`src/rtl/product_accumulator_if.sv`:
```
// Product input / result handshake bundle for product_accumulator.
// The block uses the slave view; the upstream/downstream driver uses master.
interface product_accumulator_if #(
    parameter int ACC_W = 8
);
    logic             in_valid;
    logic             in_ready;
    logic [3:0]       prod;
    logic             out_valid;
    logic             out_ready;
    logic [ACC_W-1:0] sum;
    logic             overflow;

    modport master (
        output in_valid, prod, out_ready,
        input  in_ready, out_valid, sum, overflow
    );

    modport slave (
        input  in_valid, prod, out_ready,
        output in_ready, out_valid, sum, overflow
    );
endinterface

```
`src/rtl/product_accumulator.sv`:
```
// Sums COUNT 4-bit products into an ACC_W-bit result and offers it on a valid/ready handshake.
// Optional macro PRODUCT_ACC_SATURATE_EN: clamp at 2^ACC_W-1 on carry instead of wrapping.
module product_accumulator #(
    parameter int ACC_W = 8,
    parameter int COUNT = 4
) (
    input  logic                 clk,
    input  logic                 rst,
    input  logic                 clear,
    product_accumulator_if.slave bus
);
    typedef enum logic [0:0] {
        ST_ACCUM = 1'b0,
        ST_DONE  = 1'b1
    } state_t;

    localparam logic [7:0] LAST_CNT = 8'(COUNT - 1);
`ifdef PRODUCT_ACC_SATURATE_EN
    localparam logic [ACC_W-1:0] ACC_MAX = {ACC_W{1'b1}};
`endif

    state_t           state_r;
    state_t           state_nxt_s;
    logic [ACC_W-1:0] acc_r;
    logic [ACC_W-1:0] acc_nxt_s;
    logic [ACC_W-1:0] sum_r;
    logic [ACC_W:0]   add_s;
    logic [7:0]       cnt_r;
    logic             ovf_acc_r;
    logic             ovf_nxt_s;
    logic             overflow_r;
    logic             in_ready_s;
    logic             out_valid_s;
    logic             accept_s;
    logic             last_s;
    logic             take_s;

    assign accept_s = bus.in_valid && in_ready_s;
    assign last_s   = accept_s && (cnt_r == LAST_CNT);
    assign take_s   = out_valid_s && bus.out_ready;

    // Add one product with a spare carry bit; wrap or clamp on carry.
    always_comb begin
        add_s     = {1'b0, acc_r} + {{(ACC_W-3){1'b0}}, bus.prod};
        ovf_nxt_s = ovf_acc_r | add_s[ACC_W];
`ifdef PRODUCT_ACC_SATURATE_EN
        if (add_s[ACC_W]) begin
            acc_nxt_s = ACC_MAX;
        end else begin
            acc_nxt_s = add_s[ACC_W-1:0];
        end
`else
        acc_nxt_s = add_s[ACC_W-1:0];
`endif
    end

    // State register.
    always_ff @(posedge clk or negedge rst) begin
        if (!rst) begin
            state_r <= ST_ACCUM;
        end else begin
            state_r <= state_nxt_s;
        end
    end

    // Next-state logic; clear overrides both the last accept and the output handshake.
    always_comb begin
        state_nxt_s = state_r;
        if (clear) begin
            state_nxt_s = ST_ACCUM;
        end else begin
            case (state_r)
                ST_ACCUM: begin
                    if (last_s) begin
                        state_nxt_s = ST_DONE;
                    end else begin
                        state_nxt_s = ST_ACCUM;
                    end
                end
                ST_DONE: begin
                    if (bus.out_ready) begin
                        state_nxt_s = ST_ACCUM;
                    end else begin
                        state_nxt_s = ST_DONE;
                    end
                end
                default: state_nxt_s = ST_ACCUM;
            endcase
        end
    end

    // Handshake outputs decoded straight from the state flop.
    always_comb begin
        in_ready_s  = 1'b0;
        out_valid_s = 1'b0;
        case (state_r)
            ST_ACCUM: in_ready_s  = 1'b1;
            ST_DONE:  out_valid_s = 1'b1;
            default: begin
                in_ready_s  = 1'b0;
                out_valid_s = 1'b0;
            end
        endcase
    end

    // Accumulator, product counter, sticky overflow and the held result.
    always_ff @(posedge clk or negedge rst) begin
        if (!rst) begin
            acc_r      <= {ACC_W{1'b0}};
            cnt_r      <= 8'd0;
            ovf_acc_r  <= 1'b0;
            sum_r      <= {ACC_W{1'b0}};
            overflow_r <= 1'b0;
        end else if (clear) begin
            acc_r      <= {ACC_W{1'b0}};
            cnt_r      <= 8'd0;
            ovf_acc_r  <= 1'b0;
            sum_r      <= {ACC_W{1'b0}};
            overflow_r <= 1'b0;
        end else if (last_s) begin
            acc_r      <= {ACC_W{1'b0}};
            cnt_r      <= 8'd0;
            ovf_acc_r  <= 1'b0;
            sum_r      <= acc_nxt_s;
            overflow_r <= ovf_nxt_s;
        end else if (accept_s) begin
            acc_r      <= acc_nxt_s;
            cnt_r      <= cnt_r + 8'd1;
            ovf_acc_r  <= ovf_nxt_s;
        end else if (take_s) begin
            sum_r      <= {ACC_W{1'b0}};
            overflow_r <= 1'b0;
        end
    end

    assign bus.in_ready  = in_ready_s;
    assign bus.out_valid = out_valid_s;
    assign bus.sum       = sum_r;
    assign bus.overflow  = overflow_r;
endmodule

```
`src/flat_wrapper.sv`:
```
// flat-port wrapper written by rule: the top's interface ports become plain ports
module product_accumulator_flat 
#(
    parameter int ACC_W = 8,
    parameter int COUNT = 4
)
  (clk, rst, clear, bus_in_valid, bus_prod, bus_out_ready, bus_in_ready, bus_out_valid, bus_sum, bus_overflow);
  product_accumulator_if #(.ACC_W(ACC_W)) bus_i ();
  input  logic clk;
  input  logic rst;
  input  logic clear;
  input wire logic [$bits(bus_i.in_valid)-1:0] bus_in_valid;
  input wire logic [$bits(bus_i.prod)-1:0] bus_prod;
  input wire logic [$bits(bus_i.out_ready)-1:0] bus_out_ready;
  output wire logic [$bits(bus_i.in_ready)-1:0] bus_in_ready;
  output wire logic [$bits(bus_i.out_valid)-1:0] bus_out_valid;
  output wire logic [$bits(bus_i.sum)-1:0] bus_sum;
  output wire logic [$bits(bus_i.overflow)-1:0] bus_overflow;
  assign bus_i.in_valid = bus_in_valid;
  assign bus_i.prod = bus_prod;
  assign bus_i.out_ready = bus_out_ready;
  assign bus_in_ready = bus_i.in_ready;
  assign bus_out_valid = bus_i.out_valid;
  assign bus_sum = bus_i.sum;
  assign bus_overflow = bus_i.overflow;
  product_accumulator #(.ACC_W(ACC_W), .COUNT(COUNT)) u_core (.clk(clk), .rst(rst), .clear(clear), .bus(bus_i));
endmodule
```
`config.mk`:
```
export PLATFORM = asap7
export DESIGN_NAME = product_accumulator_flat
export DESIGN_NICKNAME = d
export VERILOG_FILES = /design/src/rtl/product_accumulator_if.sv /design/src/rtl/product_accumulator.sv /design/src/flat_wrapper.sv
export SDC_FILE = /design/constraint.sdc
export NUM_CORES = 1
export LEC_CHECK = 0
export BUFFER_PORTS_ARGS = -buffer_cell BUFx2_ASAP7_75t_R
export CAP_MARGIN = 15
export CORE_MARGIN = 1
export CORE_UTILIZATION = 60
export CORNER = WC
export CTS_BUF_LIST = BUFx8_ASAP7_75t_R
export CTS_CLUSTER_SIZE = 16
export DETAILED_ROUTE_END_ITERATION = 8
export PLACE_DENSITY = 0.89
export SYNTH_ARGS = -nofsm -noshare
export SYNTH_HDL_FRONTEND = slang
export SYNTH_SLANG_ARGS = --single-unit
```
`constraint.sdc`:
```
# times in ps, capacitances in fF
create_clock -name clk -period 560 [get_ports clk]
set_input_delay 112 -clock clk [delete_from_list [all_inputs] [get_ports clk]]
set_output_delay 112 -clock clk [all_outputs]
set_load 3 [all_outputs]
```
Yosys cells after proc, flatten, opt, wreduce, memory -nomap -nowiden
Cells that the tools add are included.
- register bits: 27
- output and inout port bits: 11
- logic and storage cells: 41
- input bits: 9
- bitwise gates (word level): 2
- mux-type cells: 23
- reductions and logical operators: 6
- eq/ne operators: 2
- $add $sub $neg: 2
- operator list (kind ; count):
    8-bit two-way mux ; 10
    1-bit two-way mux ; 12
    8-bit by 4-bit adder with 9-bit output ; 1
    8-bit by 1-bit adder with 8-bit output, second input constant ; 1
    8-bit by 2-bit == test with 1-bit output, second input constant ; 1
    3-bit nonzero test ; 2
    1-bit logical AND ; 3
    3-bit inequality test, second input constant ; 1
    1-bit one-hot mux with 2 select lines ; 1
    2-bit AND reduction ; 1
    1-bit inverter ; 1
    1-bit OR ; 1

Depth between registers and ports, before layout
Gate-level depths: netlist of run 1.
- depth in word-level cells: 6
- gate-level depth with buffers: 8
- mapped depth without buffers: 7

Worst setup path after synthesis of run 1
Ideal clock, no wire load.
- kind: register to register
- start point: reg u_core.acc_r[0]
- end point: reg u_core.sum_r[6] (netlist: u_core.bus.sum[6])
- buffers on the path: 1
- library setup time: 11.2 ps
- required time: 548.8 ps
- path slack: 118.0 ps
- arrival time: 430.9 ps
- cell stages (with the launch flop): 9
- cells stage by stage: DFFASRHQNx1 -> INVx1 -> AND2x2 -> FAx1 -> OA22x2 -> AOI211x1 -> OR2x2 -> AO32x1 -> BUFx2
- longest elaborated chain between the ends: 3
- ends and longest elaborated chain (element ; line ; text):
    start, declared ; product_accumulator.sv:24 ; logic [ACC_W-1:0] acc_r;
    start signal, assigned ; product_accumulator.sv:109 ; acc_r <= {ACC_W{1'b0}};
    start signal, assigned ; product_accumulator.sv:115 ; acc_r <= {ACC_W{1'b0}};
    start signal, assigned ; product_accumulator.sv:121 ; acc_r <= {ACC_W{1'b0}};
    8-bit by 4-bit adder with 9-bit output ; product_accumulator.sv:44 ; add_s = {1'b0, acc_r} + {{(ACC_W-3){1'b0}}, bus.prod};
    8-bit two-way mux ; product_accumulator.sv:120 ; end else if (last_s) begin
    8-bit two-way mux ; product_accumulator.sv:114 ; end else if (clear) begin
    end signal, assigned ; product_accumulator.sv:112 ; sum_r <= {ACC_W{1'b0}};
    end signal, assigned ; product_accumulator.sv:118 ; sum_r <= {ACC_W{1'b0}};
    end signal, assigned ; product_accumulator.sv:124 ; sum_r <= acc_nxt_s;
    end, declared ; product_accumulator.sv:26 ; logic [ACC_W-1:0] sum_r;
Every way passes these cells.
A chain may end at the register's enable or synchronous reset.

Worst setup path after layout of run 1
- start point: reg u_core.acc_r[0]
- end point: reg u_core.sum_r[7] (netlist: u_core.bus.sum[7])
Same word-level chain as after synthesis.

==> reports/metrics.yaml, run 1 <==
outcome:
  status: "completed"
timing:
  hold_violations: 0
  fmax_mhz: 2150
  fin_ws_ps: 94.6
  final_max_slew_viol_count: 0
  tns_ps: 0
  tightest_slew_ps: 175
  skew_ps: 2.86
  rsz0062_at_grt: "false"
  setup_viol: 0
  fin_crit_ps: 465
  timing.final.crit_share_pct: 83.1
  maxSlewHeadroom_pct: 45.3
cts:
  clk_latency_ps: 65
  clkTransAtPathRegs_ps: 26
  cts_hold_buffers: 0
  cts-root-buf: "BUFx8"
  postCtsSetupRepairBufs: 0
  cts_tree: "built"
  cts_buffers: 3
  cts_resized: 0
  cts_num_sinks: 27
  htreeDepth: 1
  cts_buffer_depth: 2
floorplanning:
  dieArea_um2: 67.0
  die_y_um: 8.18
  pin_count: 20
  start_util_pct: 62.8
  rows: 22
  core_area_um2: 36.6
  die_x_um: 8.18
cells_and_area:
  regArea_um2: 10.2
  finish.instance_area_um2: 27.0
  drive_above_1_share_pct: 31.3
  final_cell_mix: "27 x DFFASRHQNx1, 27 x TIEHIx1, 22 x INVx1, 19 x BUFx2"
  multi_input_area_um2: 11.4
  fill_cells: 164
  fin_util_pct: 73.9
  syn_to_final_growth_pct: 17.8
  final_cells: 239
  num_antenna_cells: 0
  nNetsFinal: 206
power:
  leakage_nw: 276
  ir_worst_vdd_mv: 1.47
  power_density_nw_per_um2: 3210
route:
  drc: 0
  vias: 1493
  first_iter_violations: 64
  viasPerCell: 6.25
  drtAntennaViolNets: 0
  drt_pre_antenna_iters: 3
  wl_per_cell_um: 1.57
  wl_um: 376
worst_setup_path:
  regToRegSetupSlack_ps: 95
  criticalPathCategory: "flip-flop to flip-flop"
  cp-end-kind: "flip-flop"
  cp_slowest_cell: "DFFASRHQNx1"
  path_cells: "INVx1, AND2x2, FAx1, AO21x1, AO211x2, XNOR2x2, AO22x1"
  crit_buf_inv: 1
  arrival_ps: 524
  cp_max_fo: 5
  worstPathRequired_ps: 618
  cpPeakStageDelay_ps: 106
  setup.worst_path.start_class: "flip-flop"
  critPathTopFamily: "compound AO/OA/AOI/OAI gates"
flow_run:
  max_cap_viol_count: 0
hold_path:
  hp-class: "primary input to asynchronous set/reset pin"
grt:
  grt_max_degree: 28
  grt_pass1_wl_um: 638
  grt_usage_pct: 7.36
  grt_pass1_vias: 1469
  overflow: 0
yosys:
  yosysWarnings: 1
  ys_ff_latch: 27
  synthesis.area_um2: 22.9
  syn_area_per_cell_um2: 0.153
  yosys.area.top_type: "DFFASRHQNx1"
  yosysSeqAreaShare_pct: 44.6
  ys_types: 34
  yosys.area.top_type_share_pct: 44.6
  syn_inst: 150
  synth.area.top_cells: "DFFASRHQNx1 45%, XOR2x2 4.9%, INVx1 4.0%"
placement:
  port_buffers: 19
  pre_cts_ws_ps: 85.3
  gp_congestion: 0.529
  dpl.cell_count: 235
  hpwl_um: 296
  dpl_cell_area_um2: 26.5
[per-stage QoR]
step           hold WS (ps)  total power [mW]
3_5_place_dp           83.9            0.0598
2_1_floorplan          79.9            0.0556
4_1_cts                77.6            0.0868
6_report               76.2            0.0867
5_1_grt                77.7            0.0895
3_3_place_gp           83.1            0.0588
[per-layer routing]
layer | vias to the layer above | track usage, % | wire length [µm]
M1 | 572 | - | -
M2 | 847 | 14.6 | 133
M3 | 64 | 16.7 | 203
M4 | 10 | 2.46 | 30
M5 | 0 | 2.00 | 9
M6 | 0 | 0 | 0
M7 | - | 0 | 0
[worst register-to-register path, stage by stage, from the launching register on]
cell,delay [ps]
DFFASRHQNx1,106
INVx1,28
AND2x2,39
FAx1,66
AO21x1,62
AO211x2,61
XNOR2x2,57
AO22x1,39
[logic make-up (layout without fill, tap and decap cells)]
group	Yosys count	after routing	share of synthesized area, %
buffers and inverters	26	45	5.53
xor gates and xnor gates	12	12	8.39
and+or+nand+nor	40	40	17.4
adders and majority gates	3	3	2.03
other	1	27	0.191
DFF	27	27	44.6
AOI/OAI and AO/OA	41	41	21.9
[Yosys cell counts, drive strengths merged]
master and count:
OA22 2, NOR2 4, INV 22, XNOR2 5
TIEHI 1, NOR3 1, AO21 10, OAI22 5
AO221 1, MAJ 2, AOI211 1, NAND3 2
FA 1, OAI21 7, OR5 1, AO32 1
AO22 4, OA21 5, OR3 10, OR2 4
AND2 7, DFFASRHQN 27, NAND2 2, AO211 2
OA211 1, AND4 2, XOR2 7, AOI21 2
AND3 7, BUF 4
[flip-flops by register name (all words and copies together) (netlist names)]
signal / count
u_core.state_r: 1
u_core.acc_r: 8
u_core.bus.overflow: 1
u_core.cnt_r: 8
u_core.bus.sum: 8
u_core.ovf_acc_r: 1
[final timing paths]
path | cells past startpoint | to | start
setup / recovery | 7 | u_core.bus.sum[7]$_DFFE_PN0P_ | u_core.acc_r[0]$_DFFE_PN0P_
hold / removal | 1 | u_core.acc_r[4]$_DFFE_PN0P_ | rst
setup reg to reg | 7 | u_core.bus.sum[7]$_DFFE_PN0P_ | u_core.acc_r[0]$_DFFE_PN0P_
hold reg to reg | 1 | u_core.bus.sum[2]$_DFFE_PN0P_ | u_core.bus.sum[2]$_DFFE_PN0P_
max in group asynchronous | 1 | u_core.cnt_r[0]$_DFFE_PN0P_ | rst
min in group clk | 3 | u_core.state_r$_DFF_PN0_ | bus_out_ready
[where the power goes]
part / switching (mW) / internal [mW] / total, mW
sequential: 0.00467 / 0.0309 / 0.0356
combinational: 0.0113 / 0.0122 / 0.0237
clock: 0.0128 / 0.0146 / 0.0274
total: 0.0287 / 0.0577 / 0.0867
[area by class of cell]
class                      instances  area share, %
tap                               44           4.75
timing repair buffer              19           5.12
sequential                        27           37.9
multi-input combinational         96           42.2
inverter                          22           3.61
clock buffer                       3           1.94
clock inverter                     1          0.162
tie                               27           4.37
No activity file was read; power rests on OpenSTA's default activity.
==> run 2, diff against run 1 <==
ABC_AREA = 1   (was unset)
clock period = 475 ps   (was 560 ps; I/O delays follow)
==> reports/metrics.yaml, run 2 <==
outcome:
  status: "completed"
yosys:
  synth_common_cells: "32 x INVx1, 27 x DFFASRHQNx1, 14 x NOR2x1, 13 x OAI21x1, 11 x NAND2x1"
  async_reset_ff_share_pct: 100  # unchanged
  yosysSeqAreaShare_pct: 45.4  # +0.84 points
  yosys.area.top_type_share_pct: 45.4  # +0.84 points
  synthXorXnorAreaFrac_pct: 4.27  # -4.1 points
  synthesis.area_um2: 22.5  # -1.8%
  ys_types: 27  # -21%
  yosys.area.top_type: "DFFASRHQNx1"
  synthFlopType: "DFFASRHQNx1"
  synth_most_common_cell: "INVx1"
  synth_comb_area_leader: "simple AND/OR/NAND/NOR gates"
  synthAdderAreaFrac_pct: 0.906  # -1.1 points
  synth-simple-area-share_pct: 21.9  # +4.5 points
  yosysWarnings: 1  # unchanged
  syn_inst: 157  # +4.7%
  syn_area_per_cell_um2: 0.143  # -6.2%
  synth_compound_area_share_pct: 20.1  # -1.7 points
  ys_ff_latch: 27  # unchanged
  synth.area.top_cells: "DFFASRHQNx1 45%, OAI21x1 6.7%, OAI22x1 6.5%"
timing:
  tns_ps: 0  # unchanged
  timing.final.crit_share_pct: 89.4  # +6.3 points
  tightest_slew_ps: 202  # +27.2 ps
  setup_viol: 0  # unchanged
  hold_violations: 0  # unchanged
  fin_crit_ps: 425  # -40.9 ps
  maxSlewHeadroom_pct: 36.8  # -8.5 points
  skew_ps: 2.89  # +0.0333 ps
  fmax_mhz: 2360  # +9.6%
  final_max_slew_viol_count: 0  # unchanged
  rsz0062_at_grt: "false"
placement:
  gp_congestion: 0.486  # -8.1%
  port_buffers: 19  # unchanged
  hpwl_um: 281  # -5.1%
  dpl.cell_count: 246  # +4.7%
worst_setup_path:
  regToRegSetupSlack_ps: 50  # -44 ps
  critPathTopFamily: "flip-flops"
  cp-end-kind: "flip-flop"
  cp_max_fo: 4  # -1
  rr_worst_depth: 8  # +1
  worstPathRequired_ps: 508  # -111 ps
  arrival_ps: 457  # -66 ps
  cpPeakStageDelay_ps: 111  # +5 ps
  path_cells: "INVx1, FAx1, INVx1, OAI21x1, AOI21x1, NAND2x1, XOR2x2, OAI21x1"
  cp_slowest_cell: "DFFASRHQNx1"
  setup.worst_path.start_class: "flip-flop"
  crit_buf_inv: 2  # +1
  criticalPathCategory: "flip-flop to flip-flop"
  cp.depth: 8  # +1
cells_and_area:
  syn_to_final_growth_pct: 19.4
  drive_above_1_share_pct: 20.9  # -10 points
  final_cells: 250  # +4.6%
  num_antenna_cells: 0  # unchanged
  final_cell_mix: "33 x INVx1, 27 x DFFASRHQNx1, 27 x TIEHIx1, 21 x BUFx2, 14 x NOR2x1"
  final_common_cell: "INVx1"
  nNetsFinal: 217  # +5.3%
cts:
  htreeDepth: 1  # unchanged
  postCtsSetupRepairBufs: 0  # unchanged
  cts_hold_buffers: 0  # unchanged
  clk_latency_ps: 65  # about the same
  cts_buffer_depth: 2  # unchanged
  cts_tree: "built"
  clkTransAtPathRegs_ps: 26  # about the same
  cts_num_sinks: 27  # unchanged
  cts_resized: 0  # unchanged
  cts_buffers: 3  # unchanged
  cts-root-buf: "BUFx8"
grt:
  grt_usage_pct: 7.52  # +0.16 points
  grt_pass1_vias: 1430  # -2.7%
  grt_max_degree: 28  # unchanged
  overflow: 0  # unchanged
  grt_pass1_wl_um: 646  # +1.3%
flow_run:
  max_cap_viol_count: 0  # unchanged
floorplanning:
  start_util_pct: 62.7  # about the same
  die_x_um: 8.13  # -0.70%
  rows: 22  # unchanged
  dieArea_um2: 66.0  # -1.4%
  core_area_um2: 35.9  # -1.8%
  pin_count: 20  # unchanged
  die_y_um: 8.13  # -0.70%
route:
  wl_um: 373  # -0.80%
  viasPerCell: 5.89  # -5.7%
  vias: 1473  # -1.3%
  drc: 0  # unchanged
  drt_pre_antenna_iters: 4  # +1
  wl_per_cell_um: 1.49  # -5.2%
  drtAntennaViolNets: 0  # unchanged
  first_iter_violations: 12  # -81%
power:
  power_density_nw_per_um2: 3150  # -1.8%
  leakage_nw: 264  # -4.2%
  ir_worst_vdd_mv: 1.80  # +23%
hold_path:
  hp-class: "primary input to asynchronous set/reset pin"
run 2: stage by stage:
stage	hold WS [ps]	power [mW]	worst slack (ps)	utilization, %	area (µm²)
after detailed placement	84.0	0.0527	46.2	73.3	26.3
after global routing	64.9	0.0873	33.4	74.9	26.9
final	60.5	0.0847	50.5	74.9	26.9
after global placement	83.3	0.0523	53.4	73.3	26.3
after floorplan	66.8	0.0490	52.7	-	23.7
after CTS	62.3	0.0852	53.9	74.9	26.9
run 2: cells by family after synthesis:
group | count (synthesis)
AOI/OAI and AO/OA | 37
buffers and inverters | 35
xor gates and xnor gates | 6
adders and majority gates | 1
and+or+nand+nor | 50
other | 1
DFF | 27
run 2: metal layers:
layer	track usage (%)	vias up	routed length (µm)
M6	0	0	0
M5	2.49	0	10
M1	-	570	-
M7	0	-	0
M2	16.7	804	135
M3	15.6	88	194
M4	1.87	11	32
run 2: path summary, 6_finish.rpt:
| check | startpoint | endpoint |
|---|---|---|
| worst max register to register | u_core.acc_r[1]$_DFFE_PN0P_ | u_core.acc_r[6]$_DFFE_PN0P_ |
| min in group clk | bus_out_ready | u_core.state_r$_DFF_PN0_ |
| worst min register to register | u_core.ovf_acc_r$_DFFE_PN0P_ | u_core.ovf_acc_r$_DFFE_PN0P_ |
| worst max-delay path | u_core.acc_r[1]$_DFFE_PN0P_ | u_core.acc_r[6]$_DFFE_PN0P_ |
| worst min-delay path | rst | u_core.cnt_r[3]$_DFFE_PN0P_ |
| max in group asynchronous | rst | u_core.bus.sum[4]$_DFFE_PN0P_ |
run 2: layout make-up:
class | instances | area, µm²
Multi-Input combinational cell | 94 | 10.6
Sequential cell | 27 | 10.2
Fill cell | 186 | 9.03
Timing Repair Buffer | 21 | 1.53
Inverter | 33 | 1.46
Tap cell | 44 | 1.28
Tie cell | 27 | 1.18
Clock buffer | 3 | 0.525
Clock inverter | 1 | 0.0437
run 2: power breakdown:
part	internal (mW)	total [mW]	switching (mW)
sequential	0.0322	0.0340	0.00173
combinational	0.00645	0.0181	0.0115
clock	0.0172	0.0326	0.0154
==> run 3, diff against run 2 <==
CORE_UTILIZATION = 65   (was 60)
PLACE_DENSITY = 0.95   (was 0.89)
clock period = 500 ps   (was 475 ps; I/O delays follow)
==> reports/metrics.yaml, run 3 (synthesized netlist as in run 2, its figures left out) <==
timing:
  final_max_slew_viol_count: 0  # unchanged
  fin_crit_ps: 413  # -11.1 ps
  tightest_slew_ps: 199  # -2.97 ps
  timing.final.crit_share_pct: 82.7  # -6.7 points
  tns_ps: 0  # unchanged
  setup_viol: 0  # unchanged
  rsz0062_at_grt: "false"
  fmax_mhz: 2420  # +2.7%
  skew_ps: 2.98  # +0.0819 ps
  fin_ws_ps: 86.6  # +36.1 ps
  hold_violations: 0  # unchanged
  maxSlewHeadroom_pct: 37.7  # +0.93 points
cts:
  cts_buffer_depth: 2  # unchanged
  cts_resized: 0  # unchanged
  cts_buffers: 3  # unchanged
  clk_latency_ps: 65  # about the same
  cts_tree: "built"
  cts-root-buf: "BUFx8"
  postCtsSetupRepairBufs: 0  # unchanged
  clkTransAtPathRegs_ps: 25  # about the same
  htreeDepth: 1  # unchanged
  cts_num_sinks: 27  # unchanged
  cts_hold_buffers: 0  # unchanged
worst_setup_path:
  arrival_ps: 444  # -13 ps
  worstPathRequired_ps: 531  # +23 ps
  worstReg2RegEnd: "u_core.bus.sum[7]$_DFFE_PN0P_"
  regToRegSetupSlack_ps: 87  # +36 ps
  r2r_start: "u_core.acc_r[1]$_DFFE_PN0P_"
  cp_max_fo: 4  # unchanged
  criticalPathCategory: "flip-flop to flip-flop"
  setup.worst_path.start_class: "flip-flop"
  cp-end-kind: "flip-flop"
  rr_worst_depth: 9  # +1
floorplanning:
  rows: 21  # -4.5%
  core_area_um2: 33.1  # -8.0%
  start_util_pct: 68.1  # +5.4 points
  dieArea_um2: 62.2  # -5.8%
  pin_count: 20  # unchanged
  die_x_um: 7.89  # -3.0%
  die_y_um: 7.89  # -3.0%
flow_run:
  max_cap_viol_count: 0  # unchanged
power:
  leakage_nw: 263  # -0.38%
  p_total_mw: 0.0799  # -5.6%
  power_density_nw_per_um2: 2990  # -5.1%
  ir_worst_vdd_mv: 3.04  # +69%
placement:
  pre_cts_ws_ps: 63.8  # +17.6 ps
  dpl_cell_area_um2: 26.2  # -0.50%
  hpwl_um: 283  # +0.93%
  port_buffers: 19  # unchanged
  gp_congestion: 0.486  # about the same
route:
  wl_um: 362  # -2.9%
  first_iter_violations: 64  # +52
  drt_pre_antenna_iters: 3  # -1
  vias: 1468  # -0.34%
  wl_per_cell_um: 1.47  # -1.8%
  drc: 0  # unchanged
  drtAntennaViolNets: 0  # unchanged
  viasPerCell: 5.94  # +0.87%
cells_and_area:
  num_antenna_cells: 0  # unchanged
  fin_util_pct: 81.0  # +6.1 points
  final_common_cell: "INVx1"
  final_cell_mix: "33 x INVx1, 27 x DFFASRHQNx1, 27 x TIEHIx1, 20 x BUFx2, 14 x NOR2x1"
  fill_cells: 137  # -26%
  syn_to_final_growth_pct: 18.8
  regArea_um2: 10.2  # unchanged
  multi_input_area_um2: 10.6  # unchanged
  nNetsFinal: 216  # -0.46%
  drive_above_1_share_pct: 20.5  # -0.39 points
  finish.instance_area_um2: 26.8  # -0.49%
outcome:
  status: "completed"
grt:
  overflow: 0  # unchanged
  grt_max_degree: 28  # unchanged
  grt_usage_pct: 7.92  # +0.40 points
  grt_pass1_vias: 1415  # -1.0%
  grt_pass1_wl_um: 614  # -5.0%
hold_path:
  hp-class: "primary input to asynchronous set/reset pin"
==> run 3: worst max path at each step <==
| stage | cells after the start | to | from | slack, ps |
|---|---|---|---|---|
| floorplan | 5 | u_core.bus.sum[1]$_DFFE_PN0P_ | u_core.state_r$_DFF_PN0_ | 78 |
| global placement | 11 | u_core.bus.sum[7]$_DFFE_PN0P_ | bus_prod[0] | 74 |
| detailed placement | 11 | u_core.bus.sum[7]$_DFFE_PN0P_ | bus_prod[0] | 64 |
| CTS | 9 | u_core.bus.sum[7]$_DFFE_PN0P_ | u_core.acc_r[1]$_DFFE_PN0P_ | 85 |
| global route | 9 | u_core.bus.sum[7]$_DFFE_PN0P_ | u_core.acc_r[1]$_DFFE_PN0P_ | 65 |
| finish | 9 | u_core.bus.sum[7]$_DFFE_PN0P_ | u_core.acc_r[1]$_DFFE_PN0P_ | 87 |
==> run 3: power by group <==
part	switching [mW]	total, mW	leakage (nW)	internal, mW
sequential	0.00167	0.0323	49.9	0.0306
clock	0.0143	0.0307	10.3	0.0163
combinational	0.0107	0.0169	203	0.00603
total	0.0267	0.0799	263	0.0530
==> run 3: final cells by class <==
type	instances	share of cell area [%]
clock inverter	1	0.163
multi-input combinational	94	39.8
sequential	27	38.2
clock buffer	3	1.96
inverter	33	5.45
tie	27	4.41
timing repair buffer	20	5.45
tap	42	4.58
==> run 3: per-stage QoR <==
| stage | std cells | hold slack, ps |
|---|---|---|
| 2_1_floorplan | 183 | 71.8 |
| 3_3_place_gp | 243 | 83.1 |
| 3_5_place_dp | 243 | 83.3 |
| 4_1_cts | 247 | 66.2 |
| 5_1_grt | 247 | 68.7 |
| 6_report | 247 | 64.3 |
==> run 3: routing by layer <==
metal	part of all wire, %	GRT usage [%]	wire [µm]
M2	33	16.7	118
M3	54	17.7	197
M4	10	1.88	38
M5	2.2	2.23	8
M6	0	0	0
M7	0	0	0
==> run 3: worst max-delay path, stage by stage (launching register included) <==
cell and delay (ps):
DFFASRHQNx1 110, INVx1 40, FAx1 36, INVx1 32, OAI21x1 24, AOI21x1 37
NAND2x1 30, OAI21x1 24, NAND2x1 25, OAI21x1 20
